===== config.mk =====
export PLATFORM = asap7
export DESIGN_NAME = tile_console_ctrl_flat
export DESIGN_NICKNAME = d
export VERILOG_FILES = /design/src/rtl/tile_console_ctrl_if.sv /design/src/rtl/tile_console_ctrl.sv /design/src/flat_wrapper.sv
export SDC_FILE = /design/constraint.sdc
export NUM_CORES = 1
export LEC_CHECK = 0
export BUFFER_PORTS_ARGS = -buffer_cell BUFx4_ASAP7_75t_R
export CORE_MARGIN = 1.2
export CORE_UTILIZATION = 26
export CORNER = TC
export DETAILED_ROUTE_END_ITERATION = 10
export MAX_ROUTING_LAYER = M5
export SLEW_MARGIN = 10
export SYNTH_ARGS = -nofsm -noshare
export SYNTH_HDL_FRONTEND = slang
export SYNTH_SLANG_ARGS = --single-unit

===== constraint.sdc =====
# times in ps, capacitances in fF
create_clock -name G_clock0 -period 460 [get_ports G_clock0]
set_input_delay 92 -clock G_clock0 [delete_from_list [all_inputs] [get_ports G_clock0]]
set_output_delay 92 -clock G_clock0 [all_outputs]
set_load 2 [all_outputs]

===== src/rtl/tile_console_ctrl_if.sv =====
// ---------------------------------------------------------------------------
// tile_console_ctrl_if
//   Bundles the character-stream handshake and the single-port tile RAM bus
//   of tile_console_ctrl.
//
//   in_valid / in_data / in_ready : byte stream, accepted when valid && ready
//   mem_addr / mem_we / mem_wr_data : RAM cell address, write strobe, data
//   mem_rd_data : RAM read data, valid one cycle after mem_addr is presented
//
//   master : the console controller (drives the RAM bus and in_ready)
//   slave  : the character source and the RAM
// ---------------------------------------------------------------------------
interface tile_console_ctrl_if;
  logic       in_valid;
  logic [7:0] in_data;
  logic       in_ready;
  logic [8:0] mem_addr;
  logic       mem_we;
  logic [7:0] mem_wr_data;
  logic [7:0] mem_rd_data;

  modport master (
    input  in_valid, in_data, mem_rd_data,
    output in_ready, mem_addr, mem_we, mem_wr_data
  );

  modport slave (
    output in_valid, in_data, mem_rd_data,
    input  in_ready, mem_addr, mem_we, mem_wr_data
  );
endinterface


===== src/rtl/tile_console_ctrl.sv =====
// ---------------------------------------------------------------------------
// tile_console_ctrl
//   Turns a byte character stream into writes to the 32x15 tile index RAM
//   scanned out by the text-mode video generator. Keeps a cursor, handles
//   CR (0x0D), LF (0x0A) and backspace (0x08), scrolls the screen up one row
//   when the cursor runs off the bottom, and clears the screen on request.
//
//   G_clock0  : clock, all logic on the rising edge
//   reset     : asynchronous, active-low
//   clear     : single-cycle clear-screen request
//   bus       : character handshake + RAM port (tile_console_ctrl_if.master)
//   busy      : a scroll/fill/clear sequence is running or a clear is queued
//   cursor_col: current column
//   cursor_row: current row
// ---------------------------------------------------------------------------
module tile_console_ctrl #(
  parameter int         P_cols = 32,
  parameter int         P_rows = 15,
  parameter logic [7:0] P_fill = 8'h20
) (
  input  logic                 G_clock0,
  input  logic                 reset,
  input  logic                 clear,
  tile_console_ctrl_if.master  bus,
  output logic                 busy,
  output logic [4:0]           cursor_col,
  output logic [3:0]           cursor_row
);

  // The cell address is row*P_cols + col in 9 bits; the screen must fit.
  if (P_rows * P_cols > 512 || P_cols > 32 || P_rows > 16) begin : g_geometry_check
    $error("tile_console_ctrl: screen geometry does not fit the cell address / cursor widths");
  end

  localparam logic [8:0] COLS9       = 9'(P_cols);
  localparam logic [8:0] SCROLL_LAST = 9'((P_rows - 1) * P_cols - 1);
  localparam logic [8:0] SCREEN_LAST = 9'(P_rows * P_cols - 1);
  localparam logic [4:0] COL_LAST    = 5'(P_cols - 1);
  localparam logic [3:0] ROW_LAST    = 4'(P_rows - 1);

  // Each state names what the RAM bus is doing in the current cycle.
  typedef enum logic [2:0] {IDLE, SCROLL_RD, SCROLL_WR, FILL, CLEAR} state_t;

  state_t     state;
  logic       clear_pending;
  logic       scroll_pending;  // char written on the last cell; scroll follows
  logic [7:0] wr_data_q;

  function automatic logic [8:0] cell_addr(input logic [3:0] row, input logic [4:0] col);
    return 9'(row) * COLS9 + 9'(col);
  endfunction

  // NOTE: continuous assign keeps in_ready purely combinational with no
  // storage, so no latch can be inferred for it.
  assign bus.in_ready = (state == IDLE) && !clear && !clear_pending && !scroll_pending;

  // The RAM returns read data one cycle after the address, and the scroll
  // writes it back in that very cycle, so the copy path bypasses the data
  // register while a scroll write is on the bus.
  assign bus.mem_wr_data = (state == SCROLL_WR) ? bus.mem_rd_data : wr_data_q;

  // NOTE: all state below uses non-blocking assignments so every register
  // samples the pre-edge values of the others.
  always_ff @(posedge G_clock0 or negedge reset) begin
    if (!reset) begin
      state          <= IDLE;
      clear_pending  <= 1'b0;
      scroll_pending <= 1'b0;
      wr_data_q      <= 8'h00;
      bus.mem_addr   <= 9'd0;
      bus.mem_we     <= 1'b0;
      busy           <= 1'b0;
      cursor_col     <= 5'd0;
      cursor_row     <= 4'd0;
    end else begin
      // A clear that cannot start now is remembered; repeats collapse.
      if (clear && state != IDLE) clear_pending <= 1'b1;

      case (state)
        IDLE: begin
          bus.mem_we <= 1'b0;
          busy       <= 1'b0;
          if (scroll_pending) begin
            // The character write is done; start the scroll.
            scroll_pending <= 1'b0;
            if (clear) clear_pending <= 1'b1;
            state        <= SCROLL_RD;
            bus.mem_addr <= COLS9;
            busy         <= 1'b1;
          end else if (clear || clear_pending) begin
            clear_pending <= 1'b0;
            state         <= CLEAR;
            bus.mem_addr  <= 9'd0;
            bus.mem_we    <= 1'b1;
            wr_data_q     <= P_fill;
            cursor_col    <= 5'd0;
            cursor_row    <= 4'd0;
            busy          <= 1'b1;
          end else if (bus.in_valid) begin
            case (bus.in_data)
              8'h0D: cursor_col <= 5'd0;
              8'h0A: begin
                cursor_col <= 5'd0;
                if (cursor_row == ROW_LAST) begin
                  state        <= SCROLL_RD;
                  bus.mem_addr <= COLS9;
                  busy         <= 1'b1;
                end else begin
                  cursor_row <= cursor_row + 4'd1;
                end
              end
              8'h08: begin
                if (cursor_col != 5'd0) begin
                  cursor_col   <= cursor_col - 5'd1;
                  bus.mem_addr <= cell_addr(cursor_row, cursor_col - 5'd1);
                  bus.mem_we   <= 1'b1;
                  wr_data_q    <= P_fill;
                end
              end
              default: begin
                bus.mem_addr <= cell_addr(cursor_row, cursor_col);
                bus.mem_we   <= 1'b1;
                wr_data_q    <= bus.in_data;
                if (cursor_col == COL_LAST) begin
                  cursor_col <= 5'd0;
                  if (cursor_row == ROW_LAST) begin
                    scroll_pending <= 1'b1;
                    busy           <= 1'b1;
                  end else begin
                    cursor_row <= cursor_row + 4'd1;
                  end
                end else begin
                  cursor_col <= cursor_col + 5'd1;
                end
              end
            endcase
          end
        end

        // Read the cell one row below the destination.
        SCROLL_RD: begin
          state        <= SCROLL_WR;
          bus.mem_addr <= bus.mem_addr - COLS9;
          bus.mem_we   <= 1'b1;
        end

        // Write the fetched byte to the destination, then step on.
        SCROLL_WR: begin
          if (bus.mem_addr == SCROLL_LAST) begin
            state        <= FILL;
            bus.mem_addr <= bus.mem_addr + 9'd1;
            bus.mem_we   <= 1'b1;
            wr_data_q    <= P_fill;
          end else begin
            state        <= SCROLL_RD;
            bus.mem_addr <= bus.mem_addr + 9'd1 + COLS9;
            bus.mem_we   <= 1'b0;
          end
        end

        // FILL blanks the last row; CLEAR blanks the whole screen.
        FILL, CLEAR: begin
          if (bus.mem_addr == SCREEN_LAST) begin
            state      <= IDLE;
            bus.mem_we <= 1'b0;
            busy       <= clear_pending || clear;
          end else begin
            bus.mem_addr <= bus.mem_addr + 9'd1;
          end
        end

        default: state <= IDLE;
      endcase
    end
  end

endmodule


===== src/flat_wrapper.sv =====
// flat-port wrapper written by rule: the top's interface ports become plain ports
module tile_console_ctrl_flat 
#(
  parameter int         P_cols = 32,
  parameter int         P_rows = 15,
  parameter logic [7:0] P_fill = 8'h20
)
  (G_clock0, reset, clear, busy, cursor_col, cursor_row, bus_in_valid, bus_in_data, bus_mem_rd_data, bus_in_ready, bus_mem_addr, bus_mem_we, bus_mem_wr_data);
  tile_console_ctrl_if bus_i ();
  input  logic G_clock0;
  input  logic reset;
  input  logic clear;
  output logic busy;
  output logic [4:0] cursor_col;
  output logic [3:0] cursor_row;
  input wire logic [$bits(bus_i.in_valid)-1:0] bus_in_valid;
  input wire logic [$bits(bus_i.in_data)-1:0] bus_in_data;
  input wire logic [$bits(bus_i.mem_rd_data)-1:0] bus_mem_rd_data;
  output wire logic [$bits(bus_i.in_ready)-1:0] bus_in_ready;
  output wire logic [$bits(bus_i.mem_addr)-1:0] bus_mem_addr;
  output wire logic [$bits(bus_i.mem_we)-1:0] bus_mem_we;
  output wire logic [$bits(bus_i.mem_wr_data)-1:0] bus_mem_wr_data;
  assign bus_i.in_valid = bus_in_valid;
  assign bus_i.in_data = bus_in_data;
  assign bus_i.mem_rd_data = bus_mem_rd_data;
  assign bus_in_ready = bus_i.in_ready;
  assign bus_mem_addr = bus_i.mem_addr;
  assign bus_mem_we = bus_i.mem_we;
  assign bus_mem_wr_data = bus_i.mem_wr_data;
  tile_console_ctrl #(.P_cols(P_cols), .P_rows(P_rows), .P_fill(P_fill)) u_core (.G_clock0(G_clock0), .reset(reset), .clear(clear), .bus(bus_i), .busy(busy), .cursor_col(cursor_col), .cursor_row(cursor_row));
endmodule

==> impl_metrics.csv, run 1 <==
group,metric,value,unit
pwr,leakage,49.3,nW
logic_synthesis,yosysUniqueCellTypes,33,
floorplanning,initial_core_util,26.6,%
pwr,max-vdd-ir-drop,1.13,mV
floorplanning,ioPinCount,49,
logic_synthesis,synth_area_per_cell,0.121,sq um
setup_path,endpoint_kind,"output pin",
logic_synthesis,ys_async_sr_fraction,100,%
route,wl_m2,407,um
clock_network,cts_buffer_depth,2,
sta,finalSetupViolCount,0,
floorplanning,core.rowCount,46,
cells_and_area,num-nets-final,436,
sta,clock_skew,3.99,ps
clock_network,cts_resized,0,
global_routing,grt_pass1_wl,1.64,mm
route,wl_per_cell,2.05,um
global_routing,overflow,0,
cells_and_area,area_growth,21.0,%
sta,maxSlewViolCount,0,
setup_path,critPathKind,"flop to output pin",
setup_path,worstSetupStartpointType,"flop",
clock_network,cts.sink_count,33,
logic_synthesis,yosys_warnings,1,
sta,timing.fmax,2310,MHz
clock_network,insertion_delay,57,ps
route,vias,3574,
route,wl,1.04,mm
cells_and_area,drive_above_1_share,30.7,%
sta,finalHoldViolations,0,
clock_network,root_buffer,"BUFx4",
cells_and_area,fill_cells,766,
sta,finalCriticalPeriod,433,ps
sta,finalSetupTns,0,ps
clock_network,cts_setup_buffers,0,
sta,whs,43.7,ps
global_routing,grt.total_usage,7.25,%
cells_and_area,diodes,0,
worst_hold_path,hp-class,"input port to async pin",
logic_synthesis,ys_seq_elements,33,
setup_path,r2r_slack,88,ps
setup_path,required,368,ps
placement,dpl.hpwl,804,um
sta,worst_pin_slew,118,ps
route,drt.antenna.violating_nets,0,
logic_synthesis,synth_area_leader_cell,"DFFASRHQNx1",
setup_path,path_max_fanout,13,
global_routing,grt_pass1_vias,3232,
route,dr.pass1.iters,4,
placement,place_congestion,0.676,
sta,slew_headroom,63.1,%
route,drc,0,
job,max_cap_viol_count,0,
clock_network,ctsHoldBuffers,0,
cells_and_area,fin_cells,509,
global_routing,grt_max_degree,34,
outcome,status,"completed",
floorplanning,die_w,15.1,um
logic_synthesis,synthFlopType,"DFFASRHQNx1",
logic_synthesis,seq_area_frac_synth,30.0,%
cells_and_area,layout_commonest_cell,"BUFx4",
logic_synthesis,syn_area,41.6,sq um
clock_network,cts_max_level,2,
placement,io_buffers,48,
clock_network,cts_tree,"built",
floorplanning,die_area,227,sq um
floorplanning,die_h,15.1,um
cells_and_area,layout_common_cells,"53 x BUFx4, 48 x AO21x1, 43 x INVx1",
sta,min_period_over_period,94.0,%
logic_synthesis,synth_area_leaders,"DFFASRHQNx1 30%, AO21x1 10%, OA21x2 4.9%",
floorplanning,core_area,156,sq um
logic_synthesis,synthCells,345,
clock_network,cts_buffers,5,
clock_network,clkTransAtPathRegs,22,ps
route,vias_per_cell,7.02,
route,wl_m4,72,um
route,drt_iter0_markers,119,
placement,dp_cells,501,
logic_synthesis,synth_top_area_share,30.0,%
setup_path,timing.critical_path.arrival,341,ps
pwr,power_density,2760,nW/um^2
sta,grt_setup_unrepaired,"false",
route,wl_m3,522,um
==> worst paths after layout <==
| check | from | to | cells past startpoint |
|---|---|---|---|
| worst min register to register | u_core.wr_data_q[5]$_DFFE_PN0P_ | u_core.wr_data_q[5]$_DFFE_PN0P_ | 1 |
| min in group G_clock0 | u_core.wr_data_q[5]$_DFFE_PN0P_ | u_core.wr_data_q[5]$_DFFE_PN0P_ | 1 |
| max in group asynchronous | reset | u_core.wr_data_q[2]$_DFFE_PN0P_ | 1 |
| worst max register to register | u_core.state[1]$_DFFE_PN0P_ | u_core.wr_data_q[2]$_DFFE_PN0P_ | 5 |
| worst max-delay path | u_core.state[1]$_DFFE_PN0P_ | bus_mem_wr_data[0] | 4 |
| worst min-delay path | reset | u_core.cursor_col[0]$_DFFE_PN0P_ | 1 |
==> through the flow <==
step | setup WS [ps] | power, W | utilization [%] | area (sq um)
after floorplan | 98.8 | 0.0000603 | - | 43.0
after global placement | 72.9 | 0.0000678 | 31.6 | 49.3
after detailed placement | 70.5 | 0.0000679 | 31.6 | 49.3
after CTS | 27.9 | 0.000141 | 32.2 | 50.4
after global routing | 15.3 | 0.000144 | 32.2 | 50.4
final | 27.4 | 0.000139 | 32.2 | 50.4
==> report_power, final <==
part | internal, W | switching (W)
clock network | 0.0000431 | 0.0000296
logic | 0.00000518 | 0.00000822
registers | 0.0000530 | 0
total | 0.000101 | 0.0000378
==> layout make-up <==
class | instances | area, sq um | share of cell area (%)
flip-flops and latches | 33 | 12.5 | 24.8
multi-input cells | 250 | 25.7 | 51.1
tie cells | 33 | 1.44 | 2.87
inverters | 43 | 1.88 | 3.73
clock buffers | 8 | 1.06 | 2.11
repair buffers | 50 | 5.07 | 10.1
well taps | 92 | 2.68 | 5.33
==> cells in the mapped netlist (2+ instances only) <==
library cell / n
BUFx2: 14
AND2x2: 16
NOR2x1: 16
DFFASRHQNx1: 33
OA211x2: 8
XNOR2x2: 10
AOI22x1: 2
AO21x2: 2
OAI21x1: 8
AOI21x1: 3
AND5x1: 7
AND3x1: 16
OR4x1: 7
AO32x1: 14
OAI22x1: 4
OR3x1: 6
AO221x1: 5
NOR3x1: 4
OR5x1: 4
BUFx6f: 2
NAND2x1: 23
AO21x1: 48
OA21x2: 20
INVx1: 43
BUFx3: 2
AND4x1: 11
OR2x2: 11
==> cell families after synthesis <==
| family | share of synthesized area [%] |
|---|---|
| buffers and inverters | 8.09 |
| other | 0.105 |
| xor gates and xnor gates | 4.24 |
| AOI/OAI and AO/OA | 29.3 |
| and+or+nand+nor | 28.2 |
| DFF | 30.0 |
==> flip-flops by register name, indices dropped and copies added, names as in the netlist <==
| register | cells |
|---|---|
| u_core.bus.mem_addr | 9 |
| u_core.wr_data_q | 8 |
| u_core.cursor_col | 5 |
| u_core.cursor_row | 4 |
| u_core.state | 3 |
| u_core.bus.mem_we | 1 |
| u_core.busy | 1 |
| u_core.clear_pending | 1 |
| u_core.scroll_pending | 1 |
==> metal layers <==
layer / global-route usage, % / up-vias / share of wire (%)
M7: - / - / 0
M6: - / 0 / 0
M4: 1.42 / 45 / 6.9
M3: 11.3 / 210 / 50
M2: 12.6 / 1968 / 39
M1: - / 1351 / -
M5: 1.59 / 0 / 3.8
==> worst max-delay path, stage by stage (launching register included) <==
cell	delay, ps
DFFASRHQNx1	107
NOR2x1	81
AND2x2	42
AO21x1	22
BUFx4	27
Note: power is estimated with default switching activity, not from simulation.
==> run 2, diff against run 1 <==
CORE_ASPECT_RATIO = 0.75   (was unset)
==> run 2 against run 1 <==
  * Combinational power hardly changed
  * Clock skew shrank 0.38 ps
  * Cell count shrank 2.2%
  * Largest cell class unchanged
==> impl_metrics.csv, run 2 (synthesis results as in run 1) <==
group,metric,value,unit
clock_network,insertion_delay,56,ps
cells_and_area,area_growth,19.8,%
outcome,status,"completed",
pwr,power_density,2510,nW/um^2
floorplanning,core_area,157,sq um
route,drt_iter0_markers,75,
sta,maxSlewViolCount,0,
pwr,max-vdd-ir-drop,0.870,mV
global_routing,grt_pass1_wl,1.67,mm
floorplanning,ioPinCount,49,
setup_path,required,368,ps
cells_and_area,largest_reg_flops,9,
setup_path,worstSetupStartpointType,"flop",
cells_and_area,num-nets-final,437,
setup_path,path_max_fanout,13,
setup_path,cp_top_family,"simple AND/OR/NAND/NOR gates",
setup_path,cpPeakStageDelay,88,ps
cells_and_area,layout_common_cells,"53 x BUFx4, 48 x AO21x1, 43 x INVx1",
placement,place_area,49.0,sq um
global_routing,grt_max_degree,34,
sta,slew_headroom,65.3,%
sta,min_period_over_period,90.7,%
setup_path,regToRegStartpoint,"u_core.bus.mem_addr[4]$_DFFE_PN0P_",
clock_network,clkTransAtPathRegs,21,ps
floorplanning,core.rowCount,40,
route,vias,3610,
route,drt.antenna.violating_nets,0,
setup_path,timing.critical_path.arrival,325,ps
floorplanning,die_area,227,sq um
setup_path,timing.rr.end,"u_core.bus.mem_addr[1]$_DFFE_PN0P_",
sta,finalSetupViolCount,0,
sta,finalSetupTns,0,ps
floorplanning,initial_core_util,26.5,%
cells_and_area,top_register,"u_core.bus.mem_addr",
sta,finalCriticalPeriod,417,ps
worst_hold_path,hp-class,"input port to async pin",
cells_and_area,stdcell_area,49.9,sq um
clock_network,cts_buffer_depth,2,
cells_and_area,layout_commonest_cell,"BUFx4",
route,dr.pass1.iters,3,
setup_path,critPathKind,"flop to output pin",
setup_path,path_buf_inv,1,
sta,worst_pin_slew,111,ps
clock_network,cts_setup_buffers,0,
global_routing,grt_pass1_vias,3218,
setup_path,r2r_slack,98,ps
cells_and_area,fill_cells,764,
cells_and_area,drive_above_1_share,30.9,%
route,wl,1.05,mm
sta,finalHoldViolations,0,
pwr,leakage,49.1,nW
placement,dpl.hpwl,821,um
global_routing,grt.total_usage,7.29,%
floorplanning,die_w,17.0,um
setup_path,worst_path_max_delay_cell,"DFFASRHQNx1",
global_routing,overflow,0,
job,max_cap_viol_count,0,
setup_path,reg2reg_depth,6,
cells_and_area,diodes,0,
clock_network,cts_buffers,5,
route,vias_per_cell,7.25,
clock_network,root_buffer,"BUFx4",
cells_and_area,multi_input_area,25.7,sq um
setup_path,crit_chain,"NAND2x1 > NOR2x1 > AND2x2 > AO21x1 > BUFx4",
sta,clock_skew,3.61,ps
route,drc,0,
setup_path,endpoint_kind,"output pin",
clock_network,cts_max_level,2,
floorplanning,die_h,13.4,um
clock_network,ctsHoldBuffers,0,
clock_network,cts.sink_count,33,
placement,place_congestion,0.665,
route,wl_per_cell,2.10,um
clock_network,cts_resized,0,
sta,timing.fmax,2400,MHz
sta,grt_setup_unrepaired,"false",
cells_and_area,regArea,12.5,sq um
clock_network,cts_tree,"built",
cells_and_area,reg_top3,"u_core.bus.mem_addr: 9 flops, u_core.wr_data_q: 8 flops, u_core.cursor_col: 5 flops",
placement,io_buffers,48,
==> run 2: layout make-up <==
class                   count  area share (%)
multi-input cells         250            51.6
flip-flops and latches     33            25.1
repair buffers             51            10.3
well taps                  80            4.68
inverters                  43            3.77
tie cells                  33            2.89
clock buffers               7            1.52
clock inverters             1           0.146
==> run 2: worst max path at each step <==
stage	startpoint	to	slack [ps]	cells past startpoint
finish	u_core.state[2]$_DFFE_PN0P_	bus_mem_wr_data[4]	43	5
global route	u_core.state[2]$_DFFE_PN0P_	bus_mem_wr_data[7]	28	5
CTS	u_core.state[2]$_DFFE_PN0P_	bus_mem_wr_data[2]	42	5
detailed placement	bus_in_data[4]	u_core.wr_data_q[6]$_DFFE_PN0P_	51	8
global placement	bus_in_data[4]	u_core.wr_data_q[7]$_DFFE_PN0P_	59	8
floorplan	bus_in_data[7]	u_core.bus.mem_addr[6]$_DFFE_PN0P_	99	8
==> run 2: metrics by stage <==
| step | setup WS (ps) | hold WS (ps) | total power, W | util (%) | cells |
|---|---|---|---|---|---|
| 2_1_floorplan | 98.8 | 58.4 | 0.0000603 | - | 377 |
| 3_3_place_gp | 58.9 | 63.4 | 0.0000679 | 31.3 | 490 |
| 3_5_place_dp | 50.7 | 62.7 | 0.0000680 | 31.3 | 490 |
| 4_1_cts | 42.4 | 49.4 | 0.000126 | 31.8 | 498 |
| 5_1_grt | 28.5 | 47.5 | 0.000130 | 31.8 | 498 |
| 6_report | 42.7 | 48.3 | 0.000125 | 31.8 | 498 |
==> run 2: layer usage <==
layer / GRT usage, % / wire length (um) / vias up
M7: - / 0 / -
M6: - / 0 / 0
M5: 1.05 / 32 / 0
M4: 1.62 / 87 / 42
M3: 10.7 / 491 / 215
M2: 13.8 / 434 / 2000
M1: - / - / 1353
==> run 2: power breakdown <==
part,internal [W],switching [W]
combinational,0.00000518,0.00000828
clock,0.0000298,0.0000287
sequential,0.0000530,0
==> run 3, diff against run 2 <==
PLACE_DENSITY_LB_ADDON = 0.25   (was unset)
==> run 3 against run 2 <==
  * Die area is the same
  * Critical endpoint is now bus_mem_wr_data[0]
  * Largest cell class unchanged
  * Largest power group unchanged
  * First-iteration DRC count grew to 2.8 times the previous value
  * Sequential power is essentially flat
  * Count of clock-buffer cells in the layout is the same
  * Critical path depth shrank 1
  * Critical path type unchanged
  * Clock skew is essentially flat
==> impl_metrics.csv, run 3 (synthesis results as in run 1) <==
group,metric,value,unit
pwr,pwr-share-seq,38.3,%
cells_and_area,largest_reg_flops,9,
clock_network,clkTransAtPathRegs,24,ps
route,wl_per_cell,2.19,um
cells_and_area,fill_cells,743,
clock_network,root_buffer,"BUFx4",
cells_and_area,diodes,0,
floorplanning,die_w,17.0,um
route,vias,3633,
pwr,combPwrFrac,9.8,%
setup_path,cpPeakStageDelay,106,ps
sta,whs,46.2,ps
cells_and_area,reg_top3,"u_core.bus.mem_addr: 9 flops, u_core.wr_data_q: 8 flops, u_core.cursor_col: 5 flops",
pwr,max-vdd-ir-drop,0.917,mV
global_routing,grt_pass1_wl,1.71,mm
global_routing,grt.total_usage,7.61,%
global_routing,grt_pass1_vias,3225,
cells_and_area,final_util,31.9,%
sta,maxSlewViolCount,0,
outcome,status,"completed",
sta,finalSetupTns,0,ps
sta,grt_setup_unrepaired,"false",
clock_network,cts_tree,"built",
setup_path,worst_path_max_delay_cell,"DFFASRHQNx1",
route,wl_m2,484,um
route,wl,1.09,mm
clock_network,cts_buffer_depth,2,
setup_path,critPathKind,"flop to output pin",
pwr,power.internal,0.0000969,W
pwr,total_power,0.000138,W
sta,timing.fmax,2340,MHz
sta,finalHoldViolations,0,
pwr,pwr-share-clk,51.9,%
clock_network,insertion_delay,57,ps
floorplanning,die_area,227,sq um
route,vias_per_cell,7.30,
route,drc,0,
cells_and_area,layout_commonest_cell,"BUFx4",
setup_path,required,368,ps
clock_network,cts_buffers,5,
global_routing,grt_max_degree,34,
cells_and_area,top_register,"u_core.bus.mem_addr",
cells_and_area,num-nets-final,437,
pwr,p_sw,0.0000411,W
placement,io_buffers,48,
clock_network,ctsHoldBuffers,0,
floorplanning,core_area,157,sq um
route,drt.antenna.violating_nets,0,
cells_and_area,layout_common_cells,"53 x BUFx4, 48 x AO21x1, 43 x INVx1",
setup_path,worstSetupStartpointType,"flop",
setup_path,timing.critical_path.arrival,336,ps
job,max_cap_viol_count,0,
clock_network,cts_resized,0,
floorplanning,core.rowCount,40,
sta,clock_skew,3.60,ps
setup_path,path_max_fanout,13,
global_routing,overflow,0,
pwr,power_density,2760,nW/um^2
floorplanning,die_h,13.4,um
cells_and_area,area_growth,20.2,%
sta,finalCriticalPeriod,428,ps
route,wl_m3,485,um
floorplanning,ioPinCount,49,
cells_and_area,multi_input_area,25.7,sq um
sta,min_period_over_period,93.1,%
worst_hold_path,hp-class,"input port to async pin",
setup_path,crit_chain,"NOR2x1 > AND2x2 > AO21x1 > BUFx4",
sta,worst_pin_slew,112,ps
cells_and_area,regArea,12.5,sq um
floorplanning,initial_core_util,26.5,%
clock_network,cts_setup_buffers,0,
clock_network,cts_max_level,2,
route,dr.pass1.iters,4,
placement,dpl.hpwl,848,um
route,wl_m4,92,um
pwr,swShare,29.8,%
sta,slew_headroom,65.0,%
sta,finalSetupViolCount,0,
pwr,leakage,49.4,nW
setup_path,r2r_slack,95,ps
setup_path,endpoint_kind,"output pin",
placement,place_congestion,0.677,
clock_network,cts.sink_count,33,
route,drt_iter0_markers,208,
cells_and_area,drive_above_1_share,30.9,%
## run 3: worst paths after layout
kind	startpoint	endpoint	cells after the start
max in group asynchronous	reset	u_core.cursor_col[0]$_DFFE_PN0P_	1
max reg2reg	u_core.bus.mem_addr[4]$_DFFE_PN0P_	u_core.bus.mem_addr[0]$_DFFE_PN0P_	6
min	reset	u_core.wr_data_q[0]$_DFFE_PN0P_	1
min reg2reg	u_core.wr_data_q[5]$_DFFE_PN0P_	u_core.wr_data_q[5]$_DFFE_PN0P_	1
max	u_core.state[1]$_DFFE_PN0P_	bus_mem_wr_data[0]	4
min in group G_clock0	u_core.wr_data_q[5]$_DFFE_PN0P_	u_core.wr_data_q[5]$_DFFE_PN0P_	1
## run 3: critical path, delay by kind of cell (launching register included)
family                 cells  cell delay [ps]
buffers and inverters      1               27
and+or+nand+nor            2              119
DFF                        1              106
AOI/OAI and AO/OA          1               23
## run 3: power by group through the flow
stage          combinational, W  sequential (W)  clock (W)
2_1_floorplan        0.00000570       0.0000546          0
3_3_place_gp          0.0000134       0.0000546          0
3_5_place_dp          0.0000135       0.0000546          0
4_1_cts               0.0000135       0.0000529  0.0000728
5_1_grt               0.0000143       0.0000529  0.0000749
6_report              0.0000136       0.0000529  0.0000716
## run 3: through the flow
stage	setup slack, ps	std cells	area [sq um]
4_1_cts	29.5	498	50.1
2_1_floorplan	98.8	377	43.0
6_report	31.8	498	50.1
3_3_place_gp	73.5	490	49.0
3_5_place_dp	68.7	490	49.0
5_1_grt	17.3	498	50.1
## run 3: per-layer routing
metal / share of wire, % / GRT usage (%) / vias up
M5: 2.7 / 1.21 / 0
M7: 0 / - / -
M3: 44 / 10.5 / 233
M2: 44 / 15.1 / 2001
M4: 8.4 / 1.76 / 46
M1: - / - / 1353
M6: 0 / - / 0
## run 3: area by class of cell
cell class                 count  area share [%]
clock buffer                   7            1.84
clock inverter                 1           0.175
inverter                      43            3.76
multi-input combinational    250            51.4
sequential                    33            25.0
tap                           80            4.66
tie                           33            2.88
timing repair buffer          51            10.3
